===== src/rtl/ctrl_encode_def.sv =====
// Shared encodings and default latencies for the hazard / mult-div control slice.
package ctrl_encode_def;

    typedef enum logic {
        RUN    = 1'b0,
        MDBUSY = 1'b1
    } mdState_t;

    localparam int MULT_CYCLES_DEF = 4;
    localparam int DIV_CYCLES_DEF  = 32;
    localparam int MD_CNT_W        = 6;

endpackage


===== src/rtl/hazard_md_timer.sv =====
// Down-counter that times a running mult/div operation.
module hazard_md_timer
    import ctrl_encode_def::*;
(
    input  logic                clk,
    input  logic                rstn,
    input  logic                load,
    input  logic [MD_CNT_W-1:0] loadVal,
    input  logic                dec,
    output logic [MD_CNT_W-1:0] mdCnt,
    output logic                zero
);

    assign zero = (mdCnt == '0);

    always_ff @(posedge clk or negedge rstn) begin
        if (!rstn) begin
            mdCnt <= '0;
        end else if (load) begin
            mdCnt <= loadVal;
        end else if (dec && !zero) begin
            mdCnt <= mdCnt - 1'b1;
        end
    end

endmodule


===== src/rtl/hazard_ctrl.sv =====
// Pipeline hazard control: load-use and mult/div stalls, branch flushes,
// mult/div latency sequencing and a saturating stall counter.
module hazard_ctrl
    import ctrl_encode_def::*;
#(
    parameter int MULT_CYCLES = MULT_CYCLES_DEF,
    parameter int DIV_CYCLES  = DIV_CYCLES_DEF
) (
    input  logic        clk,
    input  logic        rstn,
    input  logic        IDEXMemRead,
    input  logic [4:0]  IDEXRegRt,
    input  logic [4:0]  IFIDRegRs,
    input  logic [4:0]  IFIDRegRt,
    input  logic        IFIDUsesRt,
    input  logic        BranchTaken,
    input  logic        IDEXMd,
    input  logic        IDEXMdIsDiv,
    input  logic        IFIDMd,
    input  logic        IFIDMdRead,
    output logic        PCWrite,
    output logic        IFIDWrite,
    output logic        IFIDFlush,
    output logic        IDEXFlush,
    output logic        MdStart,
    output logic        MdBusy,
    output logic        MdDone,
    output logic [15:0] StallCnt
);

    localparam logic [MD_CNT_W-1:0] MULT_LOAD = MD_CNT_W'(MULT_CYCLES - 1);
    localparam logic [MD_CNT_W-1:0] DIV_LOAD  = MD_CNT_W'(DIV_CYCLES - 1);

    mdState_t            state;
    logic [MD_CNT_W-1:0] mdCnt;
    logic                cntZero;
    logic                loadUse;
    logic                mdHaz;
    logic                stall;

    assign MdBusy  = (state == MDBUSY);
    assign MdStart = (state == RUN) && IDEXMd && !BranchTaken;
    assign MdDone  = MdBusy && cntZero;

    assign loadUse = IDEXMemRead && (IDEXRegRt != 5'd0) &&
                     ((IDEXRegRt == IFIDRegRs) ||
                      (IFIDUsesRt && (IDEXRegRt == IFIDRegRt)));

    assign mdHaz = (IFIDMd || IFIDMdRead) && (MdBusy || MdStart);

    // A taken branch squashes the stalled instruction, so it wins.
    assign stall = (loadUse || mdHaz) && !BranchTaken;

    hazard_md_timer u_timer (
        .clk     (clk),
        .rstn    (rstn),
        .load    (MdStart),
        .loadVal (IDEXMdIsDiv ? DIV_LOAD : MULT_LOAD),
        .dec     (MdBusy),
        .mdCnt   (mdCnt),
        .zero    (cntZero)
    );

    always_ff @(posedge clk or negedge rstn) begin
        if (!rstn) begin
            state <= RUN;
        end else begin
            unique case (state)
                RUN:     if (MdStart) state <= MDBUSY;
                MDBUSY:  if (cntZero) state <= RUN;
                default: state <= RUN;
            endcase
        end
    end

    always_comb begin
        PCWrite   = 1'b1;
        IFIDWrite = 1'b1;
        IFIDFlush = 1'b0;
        IDEXFlush = 1'b0;
        unique case (1'b1)
            BranchTaken: begin
                IFIDFlush = 1'b1;
                IDEXFlush = 1'b1;
            end
            stall: begin
                PCWrite   = 1'b0;
                IFIDWrite = 1'b0;
                IDEXFlush = 1'b1;
            end
            default: ;
        endcase
    end

    always_ff @(posedge clk or negedge rstn) begin
        if (!rstn) begin
            StallCnt <= 16'd0;
        end else if (stall && (StallCnt != 16'hFFFF)) begin
            StallCnt <= StallCnt + 16'd1;
        end
    end

endmodule


===== config.mk =====
export PLATFORM = ihp-sg13g2
export DESIGN_NAME = hazard_ctrl
export DESIGN_NICKNAME = d
export VERILOG_FILES = /design/src/rtl/ctrl_encode_def.sv /design/src/rtl/hazard_md_timer.sv /design/src/rtl/hazard_ctrl.sv
export SDC_FILE = /design/constraint.sdc
export NUM_CORES = 1
export LEC_CHECK = 0
export BUFFER_PORTS_ARGS = -buffer_cell sg13g2_buf_2
export CORE_ASPECT_RATIO = 0.75
export CORE_UTILIZATION = 45
export DETAILED_ROUTE_END_ITERATION = 8
export GPL_ROUTABILITY_DRIVEN = 0
export MAX_ROUTING_LAYER = Metal4
export PLACE_DENSITY = 0.82
export SLEW_MARGIN = 10
export SYNTH_ARGS = -nofsm -noshare
export SYNTH_HDL_FRONTEND = slang
export SYNTH_SLANG_ARGS = --single-unit
export TNS_END_PERCENT = 5

===== constraint.sdc =====
create_clock -name clk -period 1.75 [get_ports clk]
set_input_delay 0.2625 -clock clk [delete_from_list [all_inputs] [get_ports clk]]
set_output_delay 0.2625 -clock clk [all_outputs]
set_load 0.03 [all_outputs]

===== ihp-sg13g2_excerpts/config.mk =====
# From ihp-sg13g2/config.mk (excerpt)
# The design's config.mk overrides what is set with ?=.
export DONT_USE_CELLS += \
sg13g2_lgcp_1 \
sg13g2_sighold \
sg13g2_slgcp_1 \
sg13g2_dfrbp_2
export IO_PLACER_V ?= Metal2
export IO_PLACER_H ?= Metal3
export CORE_MARGIN ?= 17.5
export PLACE_DENSITY ?= 0.65
export MIN_ROUTING_LAYER    ?= Metal2
export MAX_ROUTING_LAYER    ?= Metal5

===== ihp-sg13g2_excerpts/tech.lef =====
# From ihp-sg13g2/lef/sg13g2_tech.lef (excerpt)
LAYER Metal1
  TYPE ROUTING ;
  DIRECTION HORIZONTAL ;
  PITCH 0.42 ;
  WIDTH 0.16 ;
END Metal1
LAYER Metal2
  TYPE ROUTING ;
  DIRECTION VERTICAL ;
  PITCH 0.48 ;
  WIDTH 0.20 ;
END Metal2
LAYER Metal3
  TYPE ROUTING ;
  DIRECTION HORIZONTAL ;
  PITCH 0.42 ;
  WIDTH 0.20 ;
END Metal3
LAYER Metal4
  TYPE ROUTING ;
  DIRECTION VERTICAL ;
  PITCH 0.48 ;
  WIDTH 0.20 ;
END Metal4
LAYER Metal5
  TYPE ROUTING ;
  DIRECTION HORIZONTAL ;
  PITCH 0.42 ;
  WIDTH 0.20 ;
END Metal5
# From ihp-sg13g2/lef/sg13g2_stdcell.lef (excerpt)
SITE CoreSite
  CLASS CORE ;
  SIZE 0.48 BY 3.78 ;
END CoreSite

===== ihp-sg13g2_excerpts/setRC.tcl =====
# From ihp-sg13g2/setRC.tcl (excerpt)
# Resistance in kohm and capacitance in pF, per um of wire. Final timing uses extracted values instead.
set_layer_rc -layer Metal2 -resistance 2.53519E-03 -capacitance 1.69121E-04
set_layer_rc -layer Metal3 -resistance 1.54329E-03 -capacitance 1.82832E-04
set_layer_rc -layer Metal4 -resistance 6.31424E-04 -capacitance 1.66454E-04
set_layer_rc -layer Metal5 -resistance 6.84051E-04 -capacitance 8.57431E-05
set_wire_rc -signal -resistance 2.07259E-03 -capacitance 1.73072E-04
set_wire_rc -clock -resistance 2.48603E-03 -capacitance 1.44812E-04

===== ihp-sg13g2_excerpts/cells.lib =====
/* Excerpt of the cell library that the flow read, with its values unchanged. It holds, for a
   selection of cell families, the type with the most instances after synthesis of run 1. Some cells
   of the worst setup path after synthesis of run 1 are included. Some of that path's arcs have
   their delay table, in full. Other cells, attributes and tables are omitted. */
/* ihp-sg13g2/lib/sg13g2_stdcell_typ_1p20V_25C.lib */
library (sg13g2_stdcell_typ_1p20V_25C) {
  delay_model : table_lookup;
  capacitive_load_unit (1,pf);
  leakage_power_unit : "1pW";
  time_unit : "1ns";
  voltage_unit : "1V";
  input_threshold_pct_fall : 50;
  input_threshold_pct_rise : 50;
  nom_temperature : 25;
  nom_voltage : 1.2;
  output_threshold_pct_fall : 50;
  output_threshold_pct_rise : 50;
  slew_lower_threshold_pct_fall : 20;
  slew_lower_threshold_pct_rise : 20;
  slew_upper_threshold_pct_fall : 80;
  slew_upper_threshold_pct_rise : 80;
  operating_conditions (sg13g2_stdcell_typ_1p20V_25C) {
    process : 1;
    temperature : 25;
    voltage : 1.2;
  }
  lu_table_template (TIMING_DELAY_7x7ds1) {
    variable_1 : input_net_transition;
    variable_2 : total_output_net_capacitance;
  }
  cell (sg13g2_buf_1) {
    area : 7.2576;
    pin (X) {
      direction : "output";
      function : "A";
      max_capacitance : 0.3;
      timing () {
        related_pin : "A";
        timing_sense : positive_unate;
        timing_type : combinational;
        cell_fall (TIMING_DELAY_7x7ds1) {
          index_1 ("0.0186, 0.0966, 0.174, 0.3294, 0.6408, 1.263, 2.5074");
          index_2 ("0.001, 0.0234, 0.039, 0.0648, 0.108, 0.18, 0.3");
          values ( \
            "0.0526983, 0.107891, 0.142774, 0.200168, 0.296146, 0.455843, 0.722237", \
            "0.0854813, 0.142136, 0.177085, 0.234525, 0.330515, 0.491617, 0.756459", \
            "0.105421, 0.163464, 0.198522, 0.256115, 0.352066, 0.511884, 0.778005", \
            "0.132725, 0.194589, 0.229552, 0.287209, 0.383192, 0.54323, 0.809102", \
            "0.16867, 0.237272, 0.27227, 0.32979, 0.425438, 0.585066, 0.851331", \
            "0.212305, 0.292907, 0.329177, 0.387075, 0.482603, 0.641712, 0.908017", \
            "0.262584, 0.362418, 0.402889, 0.463657, 0.559591, 0.719389, 0.985341" \
          );
        }
      }
    }
    pin (A) {
      direction : "input";
      capacitance : 0.00226339;
      rise_capacitance : 0.00229273;
      fall_capacitance : 0.00223405;
    }
  }
  cell (sg13g2_dfrbpq_1) {
    area : 48.9888;
    cell_leakage_power : 510.516;
    pin (Q) {
      direction : "output";
      function : "IQ";
      max_capacitance : 0.3;
    }
    pin (CLK) {
      direction : "input";
      capacitance : 0.00276968;
      rise_capacitance : 0.00296935;
      fall_capacitance : 0.00253673;
    }
    pin (D) {
      direction : "input";
      capacitance : 0.00141962;
      rise_capacitance : 0.00140953;
      fall_capacitance : 0.00142972;
    }
    pin (RESET_B) {
      direction : "input";
      capacitance : 0.00508666;
      rise_capacitance : 0.00509659;
      fall_capacitance : 0.00507838;
    }
    ff (IQ,IQN) {
      clear : "RESET_B'";
      clocked_on : "CLK";
      next_state : "D";
    }
  }
  cell (sg13g2_nand2_1) {
    area : 7.2576;
    cell_leakage_power : 81.2456;
    pin (Y) {
      direction : "output";
      function : "!(A*B)";
      max_capacitance : 0.3;
    }
    pin (A) {
      direction : "input";
      capacitance : 0.00288593;
      rise_capacitance : 0.00292764;
      fall_capacitance : 0.00284422;
    }
    pin (B) {
      direction : "input";
      capacitance : 0.00297812;
      rise_capacitance : 0.00309603;
      fall_capacitance : 0.0028602;
    }
  }
  cell (sg13g2_nor4_2) {
    area : 21.7728;
    pin (Y) {
      direction : "output";
      function : "!(A+B+C+D)";
      max_capacitance : 0.6;
      timing () {
        related_pin : "A";
        timing_sense : negative_unate;
        timing_type : combinational;
        cell_rise (TIMING_DELAY_7x7ds1) {
          index_1 ("0.0186, 0.0966, 0.174, 0.3294, 0.6408, 1.263, 2.5074");
          index_2 ("0.001, 0.0468, 0.078, 0.1296, 0.216, 0.36, 0.6");
          values ( \
            "0.111204, 0.386114, 0.570494, 0.875226, 1.38517, 2.23498, 3.65122", \
            "0.13666, 0.41212, 0.597162, 0.9026, 1.41326, 2.26325, 3.67965", \
            "0.153314, 0.431654, 0.616906, 0.92241, 1.43355, 2.28362, 3.69974", \
            "0.175937, 0.465974, 0.651832, 0.95763, 1.47227, 2.31937, 3.73643", \
            "0.202236, 0.523651, 0.715443, 1.02435, 1.53574, 2.3867, 3.80406", \
            "0.226634, 0.61119, 0.819002, 1.14323, 1.66535, 2.51877, 3.93516", \
            "0.251214, 0.738489, 0.981652, 1.3404, 1.89618, 2.77534, 4.20275" \
          );
        }
      }
    }
    pin (A) {
      direction : "input";
      capacitance : 0.00575888;
      rise_capacitance : 0.00569235;
      fall_capacitance : 0.0058254;
    }
    pin (B) {
      direction : "input";
      capacitance : 0.00571716;
      rise_capacitance : 0.00569981;
      fall_capacitance : 0.0057345;
    }
    pin (C) {
      direction : "input";
      capacitance : 0.00567206;
      rise_capacitance : 0.00570015;
      fall_capacitance : 0.00564397;
    }
    pin (D) {
      direction : "input";
      capacitance : 0.00553397;
      rise_capacitance : 0.00571868;
      fall_capacitance : 0.00534926;
    }
  }
  cell (sg13g2_o21ai_1) {
    area : 9.072;
    cell_leakage_power : 126.64;
    pin (Y) {
      direction : "output";
      function : "!((A1+A2)*B1)";
      max_capacitance : 0.3;
    }
    pin (A1) {
      direction : "input";
      capacitance : 0.00337155;
      rise_capacitance : 0.00346418;
      fall_capacitance : 0.00327892;
    }
    pin (A2) {
      direction : "input";
      capacitance : 0.0033406;
      rise_capacitance : 0.00352754;
      fall_capacitance : 0.00315366;
    }
    pin (B1) {
      direction : "input";
      capacitance : 0.00320963;
      rise_capacitance : 0.00329962;
      fall_capacitance : 0.00311964;
    }
  }
  cell (sg13g2_xnor2_1) {
    area : 14.5152;
    cell_leakage_power : 194.767;
    pin (Y) {
      direction : "output";
      function : "!(A^B)";
      max_capacitance : 0.3;
    }
    pin (A) {
      direction : "input";
      capacitance : 0.00562179;
      rise_capacitance : 0.00565498;
      fall_capacitance : 0.0055886;
    }
    pin (B) {
      direction : "input";
      capacitance : 0.00508831;
      rise_capacitance : 0.00510961;
      fall_capacitance : 0.00506701;
    }
  }
}

Word-level counts from Yosys, hierarchy flattened
Index checks and enable logic that the tools add are counted.

Logic and storage cells: 38. Bits in registers: 23. Output and inout bits: 23.

Multiplexer cells: 9. Reductions and logical operators: 20. Equal/unequal tests: 3. Bitwise gates (word level): 1. Add/sub/neg operators: 2.

Operators by type and width (number): $add 16x1->16 const B (1); $ne 16x16->1 const B (1); $mux 6 (2); $eq 5x5->1 (2); $logic_and 1x1->1 (10); $logic_not 6->1 (1); $sub 6x1->6 const B (1); $mux 1 (5); $mux 5 (1); $reduce_bool 5->1 (1); $logic_or 1x1->1 (4); $logic_not 1->1 (2); $pmux 1 s2 (1); $reduce_bool 2->1 (1); $reduce_or 2->1 (1); $not 1->1 (1).

Logic depth before layout (Yosys ltp)
Gate-level depths: netlist of run 1.

Word-level depth: 9. Depth in mapped cells: 7. Depth with buffers taken out: 7.

Modules after synthesis
Synthesis of run 1 repeated with hierarchy kept, for this count alone.

Cells, all modules: 154. Area, all modules: 2545.5 µm².

Modules (own cells, without submodules): hazard_ctrl (times used 1, cells an instance 109, area an instance 1854.3 µm²); hazard_md_timer (times used 1, cells an instance 45, area an instance 691.2 µm²).

Worst setup path after synthesis of run 1
Ideal clock, no wire load.

Path type: in2out. From: in IDEXRegRt[3]. To: out PCWrite. Cell stages on the path: 7. Buffers on the path: 2. Path slack: 0.308 ns. Required time: 1.487 ns. Data arrival time: 1.179 ns. Cell sequence: xor2_1 -> nor4_2 -> a22oi_1 -> o21ai_1 -> buf_2 -> nand2b_1 -> buf_1.

Cells in the longest elaborated chain, start to end: 7. Elaborated cells on any way between the ends: 10. Those cells by class: eq/ne: 2; mux: 1; reduce/logical: 7.

RTL lines: start: declaration (RTL line hazard_ctrl.sv:12) `input logic [4:0] IDEXRegRt,`; $eq 5x5->1 (RTL line hazard_ctrl.sv:47) `(IFIDUsesRt && (IDEXRegRt == IFIDRegRt)));`; $logic_and 1x1->1 (RTL line hazard_ctrl.sv:47); $logic_or 1x1->1 (RTL line hazard_ctrl.sv:46) `((IDEXRegRt == IFIDRegRs) ||`; $logic_and 1x1->1 * (RTL line hazard_ctrl.sv:45) `assign loadUse = IDEXMemRead && (IDEXRegRt != 5'd0) &&`; $logic_or 1x1->1 * (RTL line hazard_ctrl.sv:52) `assign stall = (loadUse || mdHaz) && !BranchTaken;`; $logic_and 1x1->1 * (RTL line hazard_ctrl.sv:52); $mux 1 *; end: declaration (RTL line hazard_ctrl.sv:21) `output logic PCWrite,`.

Mark *: on every way between the ends. The rest lies on a longest branch, timed or not.

Worst setup path in the final report of run 1
From: in IDEXRegRt[3]. To: out PCWrite.

Cells in the longest elaborated chain, start to end: 7. Elaborated cells on any way between the ends: 10. Those cells by class: eq/ne: 2; mux: 1; reduce/logical: 7.

RTL lines: $eq 5x5->1 (RTL line hazard_ctrl.sv:47); $logic_and 1x1->1 (RTL line hazard_ctrl.sv:47); $logic_or 1x1->1 (RTL line hazard_ctrl.sv:46); $logic_and 1x1->1 * (RTL line hazard_ctrl.sv:45); $logic_or 1x1->1 * (RTL line hazard_ctrl.sv:52); $logic_and 1x1->1 * (RTL line hazard_ctrl.sv:52); $mux 1 * (RTL line hazard_ctrl.sv:81) `unique case (1'b1)`.

Marks and branches as above.

Use of the excerpt's cells after synthesis of run 1
Cells by type: dfrbpq_1 (number 23, area 1126.7 µm²); xnor2_1 (number 13, area 188.7 µm²); nand2_1 (number 13, area 94.3 µm²); o21ai_1 (number 7, area 63.5 µm²); buf_1 (number 2, area 14.5 µm²); nor4_2 (number 1, area 21.8 µm²); types not in the excerpt (21) (number 76, area 803.6 µm²); total (number 135, area 2313.2 µm²).

Slew, load and delay along the worst setup path after synthesis of run 1
Ideal clock, no wire load.

Path type: in2out. Arrival at the input port: 0.2625 ns.

Arcs: xor2_1 (arc A to X, transitions fall to fall, slew at the input 0.0000 ns, fanout 1, load capacitance 0.0058 pF, arc delay 0.0940 ns); nor4_2 (arc A to Y, transitions fall to rise, slew at the input 0.0523 ns, fanout 1, load capacitance 0.0032 pF, arc delay 0.1353 ns); a22oi_1 (arc B1 to Y, transitions rise to fall, slew at the input 0.0921 ns, fanout 1, load capacitance 0.0032 pF, arc delay 0.0736 ns); o21ai_1 (arc A2 to Y, transitions fall to rise, slew at the input 0.0554 ns, fanout 2, load capacitance 0.0053 pF, arc delay 0.1034 ns); buf_2 (arc A to X, transitions rise to rise, slew at the input 0.0934 ns, fanout 10, load capacitance 0.0289 pF, arc delay 0.1353 ns); nand2b_1 (arc B to Y, transitions rise to fall, slew at the input 0.0708 ns, fanout 2, load capacitance 0.0322 pF, arc delay 0.1928 ns); buf_1 (arc A to X, transitions fall to fall, slew at the input 0.1936 ns, fanout 1, load capacitance 0.0300 pF, arc delay 0.1822 ns).

Data arrival time: 1.1790 ns. Required time: 1.4875 ns. Path slack: 0.3084 ns.

==> results of run 1 <==
[power groups by stage]
stage	clock, mW	combinational [mW]	sequential [mW]
floorplan	0	0.215	1.05
finish	0.221	0.441	0.981
CTS	0.228	0.446	0.980
global route	0.247	0.494	0.998
global placement	0	0.427	0.980
detailed placement	0	0.444	0.990
[through the flow]
| stage | std cells | cell area, sq um | setup slack [ns] |
|---|---|---|---|
| 6_report | 190 | 2830 | 0.305 |
| 5_1_grt | 190 | 2830 | 0.207 |
| 4_1_cts | 190 | 2830 | 0.309 |
| 3_5_place_dp | 184 | 2750 | 0.232 |
| 3_3_place_gp | 184 | 2750 | 0.278 |
| 2_1_floorplan | 135 | 2310 | 0.308 |
[layout make-up]
type | count | area, sq um
inverter | 5 | 27.2
fill | 277 | 2140
timing repair buffer | 53 | 470
multi-input combinational | 103 | 1130
clock inverter | 1 | 5.44
clock buffer | 5 | 72.6
sequential | 23 | 1130
[flip-flops by register name (all words and copies together) (netlist names)]
register	count
MdBusy	1
StallCnt	16
u_timer.mdCnt	6
[metal layers]
layer / global-route usage / up-vias / part of all wire
Metal1: - / 600 / -
Metal5: - / - / 0
Metal3: 0.0748 / 38 / 0.36
Metal4: 0 / 0 / 0.040
Metal2: 0.192 / 549 / 0.60
[logic make-up after synthesis]
group	count (synthesis)
simple gates	61
compound gates	18
buf+inv	9
mux	1
flops	23
xor+xnor	23
[cells in the mapped netlist, types with 3 or more instances]
cell type / count
nand3_1: 10
o21ai_1: 7
dfrbpq_1: 23
inv_1: 5
a21oi_1: 6
nor3_1: 4
and4_1: 3
xor2_1: 10
and2_1: 3
nand2_1: 13
nor2_1: 6
and3_1: 5
a22oi_1: 4
xnor2_1: 13
nand4_1: 6
[final timing paths]
| check | startpoint | cells after the start | slack, ns | to |
|---|---|---|---|---|
| worst min register to register | StallCnt[10] | 1 | 0.31 | StallCnt[10] |
| worst max register to register | StallCnt[0] | 6 | 0.49 | StallCnt[9] |
| worst max-delay path | IDEXRegRt[3] | 7 | 0.31 | PCWrite |
| max in group asynchronous | rstn | 2 | 1.19 | StallCnt[0] |
| min in group clk | IDEXMdIsDiv | 3 | 0.29 | u_timer.mdCnt[4] |
| worst min-delay path | rstn | 1 | 0.27 | StallCnt[14] |
==> run summary, run 1 <==
Share of the cycle needed by the critical path after routing: 0.826
XOR/XNOR share of the synthesized area: 0.144
Worst-path fanout max: 5
Number of placement rows: 16
Mapped Nets: 159
Detailed Place HPWL: 4030 um
Number of warning messages in the yosys log: 1
Overall power of the completed layout: 1.64 mW
Wire length on Metal2: 2930 um
Diodes inserted: 0
Post-route core utilization: 0.570
Critical Setup Path Class: primary input to primary output
Average detailed-routed wire length per instance: 25.6 um
Number of buffers created by CTS: 5
Tap Cells: 0
Maxcap violations: 0
Clock edge transition at the registers on the reported setup and hold paths: 0.04 ns
Routed Metal4 length: 193 um
Fraction of synthesized area in multiplexers: 0.00784
Number of global-route vias before repair: 1203
Fmax achieved: 0.692 GHz
Layout cell share with drive strength beyond 1: 0.289
Reported leakage power: 147 nW
Synth unique cells: 27
Sequential share of power: 0.597
Count of cells resized by post-cts repair: 0
# hold bufs at CTS: 0
Library cell used as clock root buffer: buf_4
Total of flip-flops plus latches after synthesis: 23
Worst clock skew: 0.00472 ns
Simple-gate area share of the yosys netlist: 0.260
Compound-gate portion of the synthesized area: 0.0752
Post-Route Setup TNS: 0 ns
Power density normalized to cell area: 581 mW/mm^2
Leading post-synthesis cells by cell area: dfrbpq_1 (49%), xnor2_1 (8.2%), xor2_1 (6.3%)
Post-synthesis sequential area ratio: 0.487
Startpoint class of the critical path: primary input
Signed area change from the synthesized netlist to the final layout: 22.3%
Initial antenna violation count: 0
Commonest cells after routing, fill and taps aside: buf_2 (47), dfrbpq_1 (23), nand2_1 (13), xnor2_1 (13)
Portion of total power attributed to the clock network: 0.135
Violation count after the first detailed-route iteration: 91
Classification of the worst-slack hold path: primary input to asynchronous set/reset pin
Number of top-level pins: 47
Main combinational cell family by area after synthesis: simple AND/OR/NAND/NOR gates
Clock network latency to the later pin of the worst-skew pair: 0.19 ns
Final-layout worst hold slack: 0.267 ns
Clock sink count: 23
Residual overflow from global routing: 0
Run status: complete, no violations
Internal power summed over all cells: 1.17 mW
Library cell occupying the most area in the post-synthesis netlist: dfrbpq_1
Maximum root-to-sink buffer count: 2
Post-route DRC: 0
Detailed-route via count: 1187
Nets@finish: 215
Buffers & Inverters on Critical Path: 2
Number of hold violations in the final report: 0
List of cells traversed by the critical path: buf_2 -> xor2_1 -> nor4_2 -> a22oi_1 -> o21ai_1 -> nand2b_1 -> buf_2
RSZ-0062 raised after global routing: false
Crit-path slowest cell: o21ai_1
Leading register cell type out of synthesis: dfrbpq_1
Instance count of the mapped netlist: 135
DIE WIDTH: 118 um
Post-synthesis instance area: 0.00231 sq mm
Floorplan die area: 0.0114 sq mm
Required time at the worst-slack endpoint: 1.49 ns
Total length of routed wires: 4860 um
ANT nets after route: 0
Switching part of the total: 0.286
Worst Tran Pin Value: 0.275 ns
Core area: 0.00496 sq mm
First-pass GRT wire length: 7940 um
Number of max-fanout violations in the final report: 0
Max-slew violation total from the final report: 0
Initial Utilization: 0.466
Vias per std cell: 6.25
Largest stage delay, worst path: 0.20 ns
Tot GR Track Use: 0.0874
Pin count of the biggest net entering global routing: 9
Most common cell after layout, fill and taps aside: buf_2
Max transition margin: 0.891
Worst path top cell family by delay: simple AND/OR/NAND/NOR gates
Clock tree from TritonCTS: done
Final Critical Period: 1.44 ns
Detailed-routing iteration count for the pre-antenna-repair pass: 4
Worst EP arrival: 1.18 ns
Post-CTS Setup Inserts: 0
Average footprint of a synthesized cell: 17.1 sq um
Crit path top cell by count: buf_2
Length of routed Metal3 wiring: 1730 um
Number of H-tree branching levels: 2
Number of failing setup endpoints in the final timing report: 0
Worst vdd rail ir drop: 5.75 mV
Number of port buffers: 46
Vertical extent of the die: 97.1 um
Net Switching: 470 uW
Critical Path End Type: primary output
Relative contribution of combinational cells to total power: 0.268
Yosys top cell area share: 0.487
No activity file was read; power rests on OpenSTA's default activity.
==> inputs of run 2 (changes only) <==
--- a/config.mk
+++ b/config.mk
@@ -5,13 +5,14 @@
 export SDC_FILE = /design/constraint.sdc
 export NUM_CORES = 1
 export LEC_CHECK = 0
+export ABC_AREA = 1
 export BUFFER_PORTS_ARGS = -buffer_cell sg13g2_buf_2
 export CORE_ASPECT_RATIO = 0.75
 export CORE_UTILIZATION = 45
 export DETAILED_ROUTE_END_ITERATION = 8
 export GPL_ROUTABILITY_DRIVEN = 0
 export MAX_ROUTING_LAYER = Metal4
-export PLACE_DENSITY = 0.82
+export PLACE_DENSITY = 0.84
 export SLEW_MARGIN = 10
 export SYNTH_ARGS = -nofsm -noshare
 export SYNTH_HDL_FRONTEND = slang
==> constraint.sdc (replaced) <==
create_clock -name clk -period 1.3 [get_ports clk]
set_input_delay 0.195 -clock clk [delete_from_list [all_inputs] [get_ports clk]]
set_output_delay 0.195 -clock clk [all_outputs]
set_load 0.03 [all_outputs]
==> run summary, run 2 <==
Mapped Nets: 209 (+31%)
Net Switching: 635 uW (+35%)
Number of hold violations in the final report: 0 (unchanged)
Leading post-synthesis cells by cell area: dfrbpq_1 (43%), nand2_1 (8.4%), nand3_1 (7.3%)
Reported leakage power: 161 nW (+9.9%)
Violation count after the first detailed-route iteration: 101 (+11%)
Relative contribution of combinational cells to total power: 0.309 (+0.041)
Leading register cell type out of synthesis: dfrbpq_1
Minimum setup slack in the final design: -0.151 ns (-0.457 ns)
Share of the cycle needed by the critical path after routing: 1.12
Detailed-routing iteration count for the pre-antenna-repair pass: 4 (unchanged)
Layout cell share with drive strength beyond 1: 0.338 (+0.0489)
Vias per std cell: 5.43 (-13%)
Clock edge transition at the registers on the reported setup and hold paths: 0.05 ns (about the same)
Number of port buffers: 46 (unchanged)
Diodes inserted: 0 (unchanged)
Nets@finish: 286 (+33%)
Number of H-tree branching levels: 2 (unchanged)
Signed area change from the synthesized netlist to the final layout: 28.9%
Average detailed-routed wire length per instance: 20.9 um (-18%)
Average footprint of a synthesized cell: 14.1 sq um (-18%)
Worst clock skew: 0.00505 ns (+0.000325 ns)
Clock network latency to the later pin of the worst-skew pair: 0.20 ns (about the same)
Tap Cells: 0 (unchanged)
Initial antenna violation count: 0 (unchanged)
Max-slew violation total from the final report: 0 (unchanged)
Max transition margin: 0.920 (+0.0291)
Internal power summed over all cells: 1.61 mW (+38%)
Routed Metal4 length: 119 um (-38%)
Maxcap violations: 0 (unchanged)
Library cell occupying the most area in the post-synthesis netlist: dfrbpq_1
Portion of total power attributed to the clock network: 0.146 (+0.011)
Register area: 0.00113 sq mm (+0.64%)
Core area: 0.00561 sq mm (+13%)
Instance count of the mapped netlist: 185 (+37%)
Worst Tran Pin Value: 0.202 ns (-0.0730 ns)
Library cell used as clock root buffer: buf_4
Number of max-fanout violations in the final report: 0 (unchanged)
Critical Setup Path Class: flop to flop
Tot GR Track Use: 0.0833 (-0.00405)
Post-Route Setup TNS: -2.09 ns (-2.09 ns)
Clock tree from TritonCTS: done
Post-synthesis sequential area ratio: 0.432 (-0.0549)
Detailed Place HPWL: 4410 um (+9.5%)
Most common cell after layout, fill and taps aside: buf_2
Worst slack, placed: -0.207 ns (-0.438 ns)
Most frequent cells after synthesis: nand2_1 (30), dfrbpq_1 (23), inv_1 (21), nand3_1 (21), nor2_1 (13)
Commonest cells after routing, fill and taps aside: buf_2 (47), buf_1 (28), nand2_1 (21), nand3_1 (21), nand2_2 (21)
Length of routed Metal3 wiring: 2170 um (+26%)
Final Critical Period: 1.45 ns
Initial Utilization: 0.464 (-0.00156)
Number of warning messages in the yosys log: 1 (unchanged)
Yosys top cell area share: 0.432 (-0.0549)
Switching part of the total: 0.282 (-0.00377)
Critical Path End Type: flop
Maximum root-to-sink buffer count: 2 (unchanged)
Number of placement rows: 17 (+1)
Fmax achieved: 0.689 GHz
Library cell with the highest instance count after synthesis: nand2_1
Number of top-level pins: 47 (unchanged)
ANT nets after route: 0 (unchanged)
Vertical extent of the die: 101 um (+3.9%)
Post-synthesis instance area: 0.00261 sq mm (+13%)
Post-route DRC: 0 (unchanged)
Residual overflow from global routing: 0 (unchanged)
Required time at the worst-slack endpoint: 1.38 ns (-0.11 ns)
Classification of the worst-slack hold path: primary input to asynchronous set/reset pin
Clock sink count: 23 (unchanged)
Total of flip-flops plus latches after synthesis: 23 (unchanged)
Max FFs per register: 16 (unchanged)
Cell Count Post-Placement: 250 (+36%)
Worst vdd rail ir drop: 9.59 mV (+67%)
Power density normalized to cell area: 669 mW/mm^2 (+15%)
RSZ-0062 raised after global routing: true
Synth unique cells: 21 (-22%)
Sequential share of power: 0.545 (-0.052)
Worst EP arrival: 1.53 ns (+0.35 ns)
Number of buffers created by CTS: 5 (unchanged)
First-pass GRT wire length: 8560 um (+7.8%)
Pin count of the biggest net entering global routing: 9 (unchanged)
Number of failing setup endpoints in the final timing report: 17 (+17)
Wire length on Metal2: 3190 um (+8.9%)
Multi-input gate area in the final layout: 0.00132 sq mm (+18%)
Detailed-route via count: 1427 (+20%)
Number of global-route vias before repair: 1416 (+18%)
Total length of routed wires: 5490 um (+13%)
Violations in the final reports: negative setup slack
Startpoint class of the critical path: flop
Number of standard cells in the layout, taps in and fillers out: 263 (+38%)
DIE WIDTH: 123 um (+4.3%)
Fillers: 306 (+10%)
Run status: complete, but fails checks
Floorplan die area: 0.0124 sq mm (+8.4%)
Largest Register: StallCnt
Worst-path fanout max: 8 (+3)
==> run 2: cell types whose count changed in the layout (fill, tap and decap cells not counted), sizes merged, moves of 5 or more <==
cell   delta
nand2    +29
nor2      +6
nand3    +11
nor2b    +10
a21oi     +5
buf      +26
inv      +16
==> run 2: cell type report <==
class / count / area share
flip-flops and latches: 23 / 0.337
clock buffers: 7 / 0.0259
clock inverters: 1 / 0.00162
repair buffers: 77 / 0.206
multi-input cells: 134 / 0.394
inverters: 21 / 0.0351
==> run 2: what timing repair did <==
| action | 4_1_cts | 5_1_grt |
|---|---|---|
| cloned | 0 | 0 |
| pin swaps | 9 | 7 |
| setup buffers | 2 | 3 |
| setup endpoints to repair | 19 | 21 |
| resized for setup | 8 | 7 |
| hold buffers | 0 | 0 |
==> run 2: metrics by stage <==
stage	power (mW)	util	hold slack, ns	area [sq um]
after floorplan	1.66	-	0.265	2610
after global placement	1.87	0.565	0.273	3170
after detailed placement	1.90	0.565	0.277	3170
after CTS	2.24	0.590	0.231	3310
after global routing	2.36	0.599	0.229	3360
final	2.25	0.599	0.230	3360
==> run 2: final timing paths <==
| path | startpoint | slack, ns | endpoint | cells after the start |
|---|---|---|---|---|
| max in group asynchronous | rstn | 0.80 | StallCnt[10] | 2 |
| worst min-delay path | rstn | 0.23 | StallCnt[5] | 1 |
| worst min register to register | u_timer.mdCnt[5] | 0.30 | u_timer.mdCnt[5] | 1 |
| worst max register to register | StallCnt[1] | -0.15 | StallCnt[10] | 12 |
| min in group clk | BranchTaken | 0.27 | StallCnt[0] | 4 |
| worst max-delay path | StallCnt[1] | -0.15 | StallCnt[10] | 12 |
==> run 2: kinds of logic (layout without fill, tap and decap cells) <==
kind of cell / count (synthesis) / count (layout) / synth area share
AO/OA/AOI/OAI: 18 / 18 / 0.0647
flip-flops: 23 / 23 / 0.432
XOR/XNOR: 16 / 16 / 0.0891
buffers and inverters: 28 / 106 / 0.0752
AND/OR/NAND/NOR: 100 / 100 / 0.339
==> run 2: critical path: stages, from the launching register on <==
cell and delay [ns]:
dfrbpq_2 0.20, nand2_2 0.06, nor3_2 0.08, nand4_1 0.15
nor3_2 0.12, nand3_1 0.13, nor3_2 0.13, nand3_1 0.11
buf_4 0.11, nand2_2 0.05, buf_8 0.10, nand2_2 0.05
nand2_2 0.03
==> run 2: per-layer routing <==
layer | vias to the layer above | track usage | share of wire
Metal3 | 38 | 0.0874 | 0.40
Metal1 | 762 | - | -
Metal4 | 0 | 0 | 0.022
Metal2 | 627 | 0.161 | 0.58
Metal5 | - | - | 0
==> run 2: power groups by stage <==
stage	Sequential [mW]	Clock (mW)	Combinational [mW]
finish	1.23	0.329	0.695
global route	1.24	0.365	0.758
CTS	1.22	0.335	0.683
detailed placement	1.24	0	0.663
global placement	1.23	0	0.637
floorplan	1.32	0	0.336
==> inputs of run 3 (changes only) <==
--- a/config.mk
+++ b/config.mk
@@ -12,7 +12,7 @@
 export DETAILED_ROUTE_END_ITERATION = 8
 export GPL_ROUTABILITY_DRIVEN = 0
 export MAX_ROUTING_LAYER = Metal4
-export PLACE_DENSITY = 0.84
+export PLACE_DENSITY = 0.81
 export SLEW_MARGIN = 10
 export SYNTH_ARGS = -nofsm -noshare
 export SYNTH_HDL_FRONTEND = slang
==> constraint.sdc (replaced) <==
create_clock -name clk -period 1.4 [get_ports clk]
set_input_delay 0.21 -clock clk [delete_from_list [all_inputs] [get_ports clk]]
set_output_delay 0.21 -clock clk [all_outputs]
set_load 0.03 [all_outputs]
==> run summary, run 3 (synthesis gave the netlist of run 2 again) <==
Run status: complete, but fails checks
Violations in the final reports: negative setup slack
Register area: 0.00113 sq mm (unchanged)
Final standard cell area without fillers: 0.00333 sq mm (-1.0%)
Post-route DRC: 0 (unchanged)
Multi-input gate area in the final layout: 0.00130 sq mm (-1.9%)
Classification of the worst-slack hold path: primary input to asynchronous set/reset pin
Residual overflow from global routing: 0 (unchanged)
Clock edge transition at the registers on the reported setup and hold paths: 0.04 ns (about the same)
Maximum root-to-sink buffer count: 2 (unchanged)
Clock network latency to the later pin of the worst-skew pair: 0.19 ns (about the same)
Max transition margin: 0.910 (-0.00936)
Worst EP arrival: 1.51 ns (-0.02 ns)
Number of global-route vias before repair: 1389 (-1.9%)
Startpoint class of the critical path: flop
Number of H-tree branching levels: 2 (unchanged)
Number of standard cells in the layout, taps in and fillers out: 264 (+0.38%)
Most common cell after layout, fill and taps aside: buf_2
Initial Utilization: 0.464 (unchanged)
Diodes inserted: 0 (unchanged)
# hold bufs at CTS: 0 (unchanged)
Max-slew violation total from the final report: 0 (unchanged)
Detailed Place HPWL: 4280 um (-2.9%)
Pin count of the biggest net entering global routing: 9 (unchanged)
Required time at the worst-slack endpoint: 1.48 ns (+0.10 ns)
Worst path top cell family by delay: simple AND/OR/NAND/NOR gates
Clock sink count: 23 (unchanged)
Post-route core utilization: 0.592 (-0.00614)
Number of port buffers: 46 (unchanged)
Layout cell share with drive strength beyond 1: 0.307 (-0.0316)
DIE WIDTH: 123 um (unchanged)
Reported leakage power: 159 nW (-1.3%)
Clock tree from TritonCTS: done
Vias per std cell: 5.18 (-4.6%)
Worst Tran Pin Value: 0.225 ns (+0.0235 ns)
Worst clock skew: 0.00489 ns (-0.000155 ns)
Critical Setup Path Class: flop to flop
Commonest cells after routing, fill and taps aside: buf_2 (47), buf_1 (30), nand2_1 (27)
Crit-path slowest cell: dfrbpq_2
Floorplan die area: 0.0124 sq mm (unchanged)
Number of failing setup endpoints in the final timing report: 10 (-7)
Number of top-level pins: 47 (unchanged)
Worst-path fanout max: 8 (unchanged)
Tap Cells: 0 (unchanged)
Largest Register: StallCnt
Nets@finish: 287 (+0.35%)
Wire length on Metal2: 3000 um (-6.2%)
Detailed-route via count: 1367 (-4.2%)
Fmax achieved: 0.699 GHz (+1.5%)
Detailed-routing iteration count for the pre-antenna-repair pass: 4 (unchanged)
Max FFs per register: 16 (unchanged)
Number of buffers created by CTS: 5 (unchanged)
RSZ-0062 raised after global routing: true
First-pass GRT wire length: 8250 um (-3.6%)
Vertical extent of the die: 101 um (unchanged)
Post-Route Setup TNS: -0.151 ns (+1.94 ns)
Number of hold violations in the final report: 0 (unchanged)
Worst vdd rail ir drop: 7.06 mV (-26%)
Library cell used as clock root buffer: buf_4
Violation count after the first detailed-route iteration: 51 (-50%)
Cell area reported after detailed placement: 0.00318 sq mm (+0.34%)
Core area: 0.00561 sq mm (unchanged)
Fillers: 320 (+4.6%)
Number of max-fanout violations in the final report: 0 (unchanged)
Initial antenna violation count: 0 (unchanged)
ANT nets after route: 0 (unchanged)
Reg2reg setup slack: -0.03 ns (+0.12 ns)
Tot GR Track Use: 0.0804 (-0.00292)
Power density normalized to cell area: 616 mW/mm^2 (-8.1%)
Average detailed-routed wire length per instance: 19.7 um (-5.5%)
Minimum setup slack in the final design: -0.0299 ns (+0.122 ns)
Total length of routed wires: 5200 um (-5.1%)
Overall power of the completed layout: 2.05 mW (-9.0%)
Critical Path End Type: flop
Final Critical Period: 1.43 ns (-0.0216 ns)
Cell Count Post-Placement: 252 (+0.80%)
Signed area change from the synthesized netlist to the final layout: 27.6%
Buffers & Inverters on Critical Path: 2 (unchanged)
Routed Metal4 length: 85 um (-29%)
Largest stage delay, worst path: 0.19 ns (about the same)
Share of the cycle needed by the critical path after routing: 1.02 (-0.0951)
Maxcap violations: 0 (unchanged)
Number of placement rows: 17 (unchanged)
Length of routed Metal3 wiring: 2120 um (-2.4%)
List of cells traversed by the critical path: nand2_2 -> nor3_2 -> nand4_1 -> nor3_2 -> nand3_1 -> nor3_2 -> nand3_1 -> buf_4 -> buf_2 -> nand3_1 -> nand2_1
==> run 3: cell types whose count changed in the layout (fill, tap and decap cells not counted) <==
cell and change:
nor2b_2 -1, nand2_2 -6, buf_1 +2, buf_8 -1, nand2_1 +6, nor2b_1 +1
==> run 3: repair_timing <==
item	in CTS	in global routing
gates resized for setup	3	4
setup endpoints to repair	15	19
hold endpoints to repair	0	0
setup buffers	1	3
pin swaps	1	6
==> run 3: path summary, 6_finish.rpt <==
check,cells past startpoint,start,to
setup / recovery,11,StallCnt[1],StallCnt[0]
hold / removal,1,rstn,StallCnt[6]
setup reg to reg,11,StallCnt[1],StallCnt[0]
hold reg to reg,1,u_timer.mdCnt[5],u_timer.mdCnt[5]
max in group asynchronous,2,rstn,StallCnt[10]
min in group clk,1,u_timer.mdCnt[5],u_timer.mdCnt[5]
==> run 3: metrics by stage <==
| step | setup slack, ns | hold slack [ns] |
|---|---|---|
| final | -0.0299 | 0.242 |
| after detailed placement | -0.0949 | 0.276 |
| after CTS | -0.00983 | 0.244 |
| after global routing | -0.166 | 0.233 |
| after global placement | -0.0189 | 0.275 |
| after floorplan | -0.328 | 0.265 |
==> run 3: cell type report <==
cell class / instances / share of cell area
multi-input cells: 134 / 0.391
flip-flops and latches: 23 / 0.341
repair buffers: 78 / 0.205
inverters: 21 / 0.0355
clock buffers: 7 / 0.0262
clock inverters: 1 / 0.00164
==> run 3: per-layer routing <==
layer | track usage | share of wire | up-vias
Metal1 | - | - | 769
Metal5 | - | 0 | -
Metal2 | 0.150 | 0.58 | 576
Metal3 | 0.0885 | 0.41 | 22
Metal4 | 0 | 0.016 | 0
==> run 3: power by group <==
part | internal, mW | switching [mW]
Sequential | 1.09 | 0.0533
Clock | 0.150 | 0.142
Combinational | 0.254 | 0.361
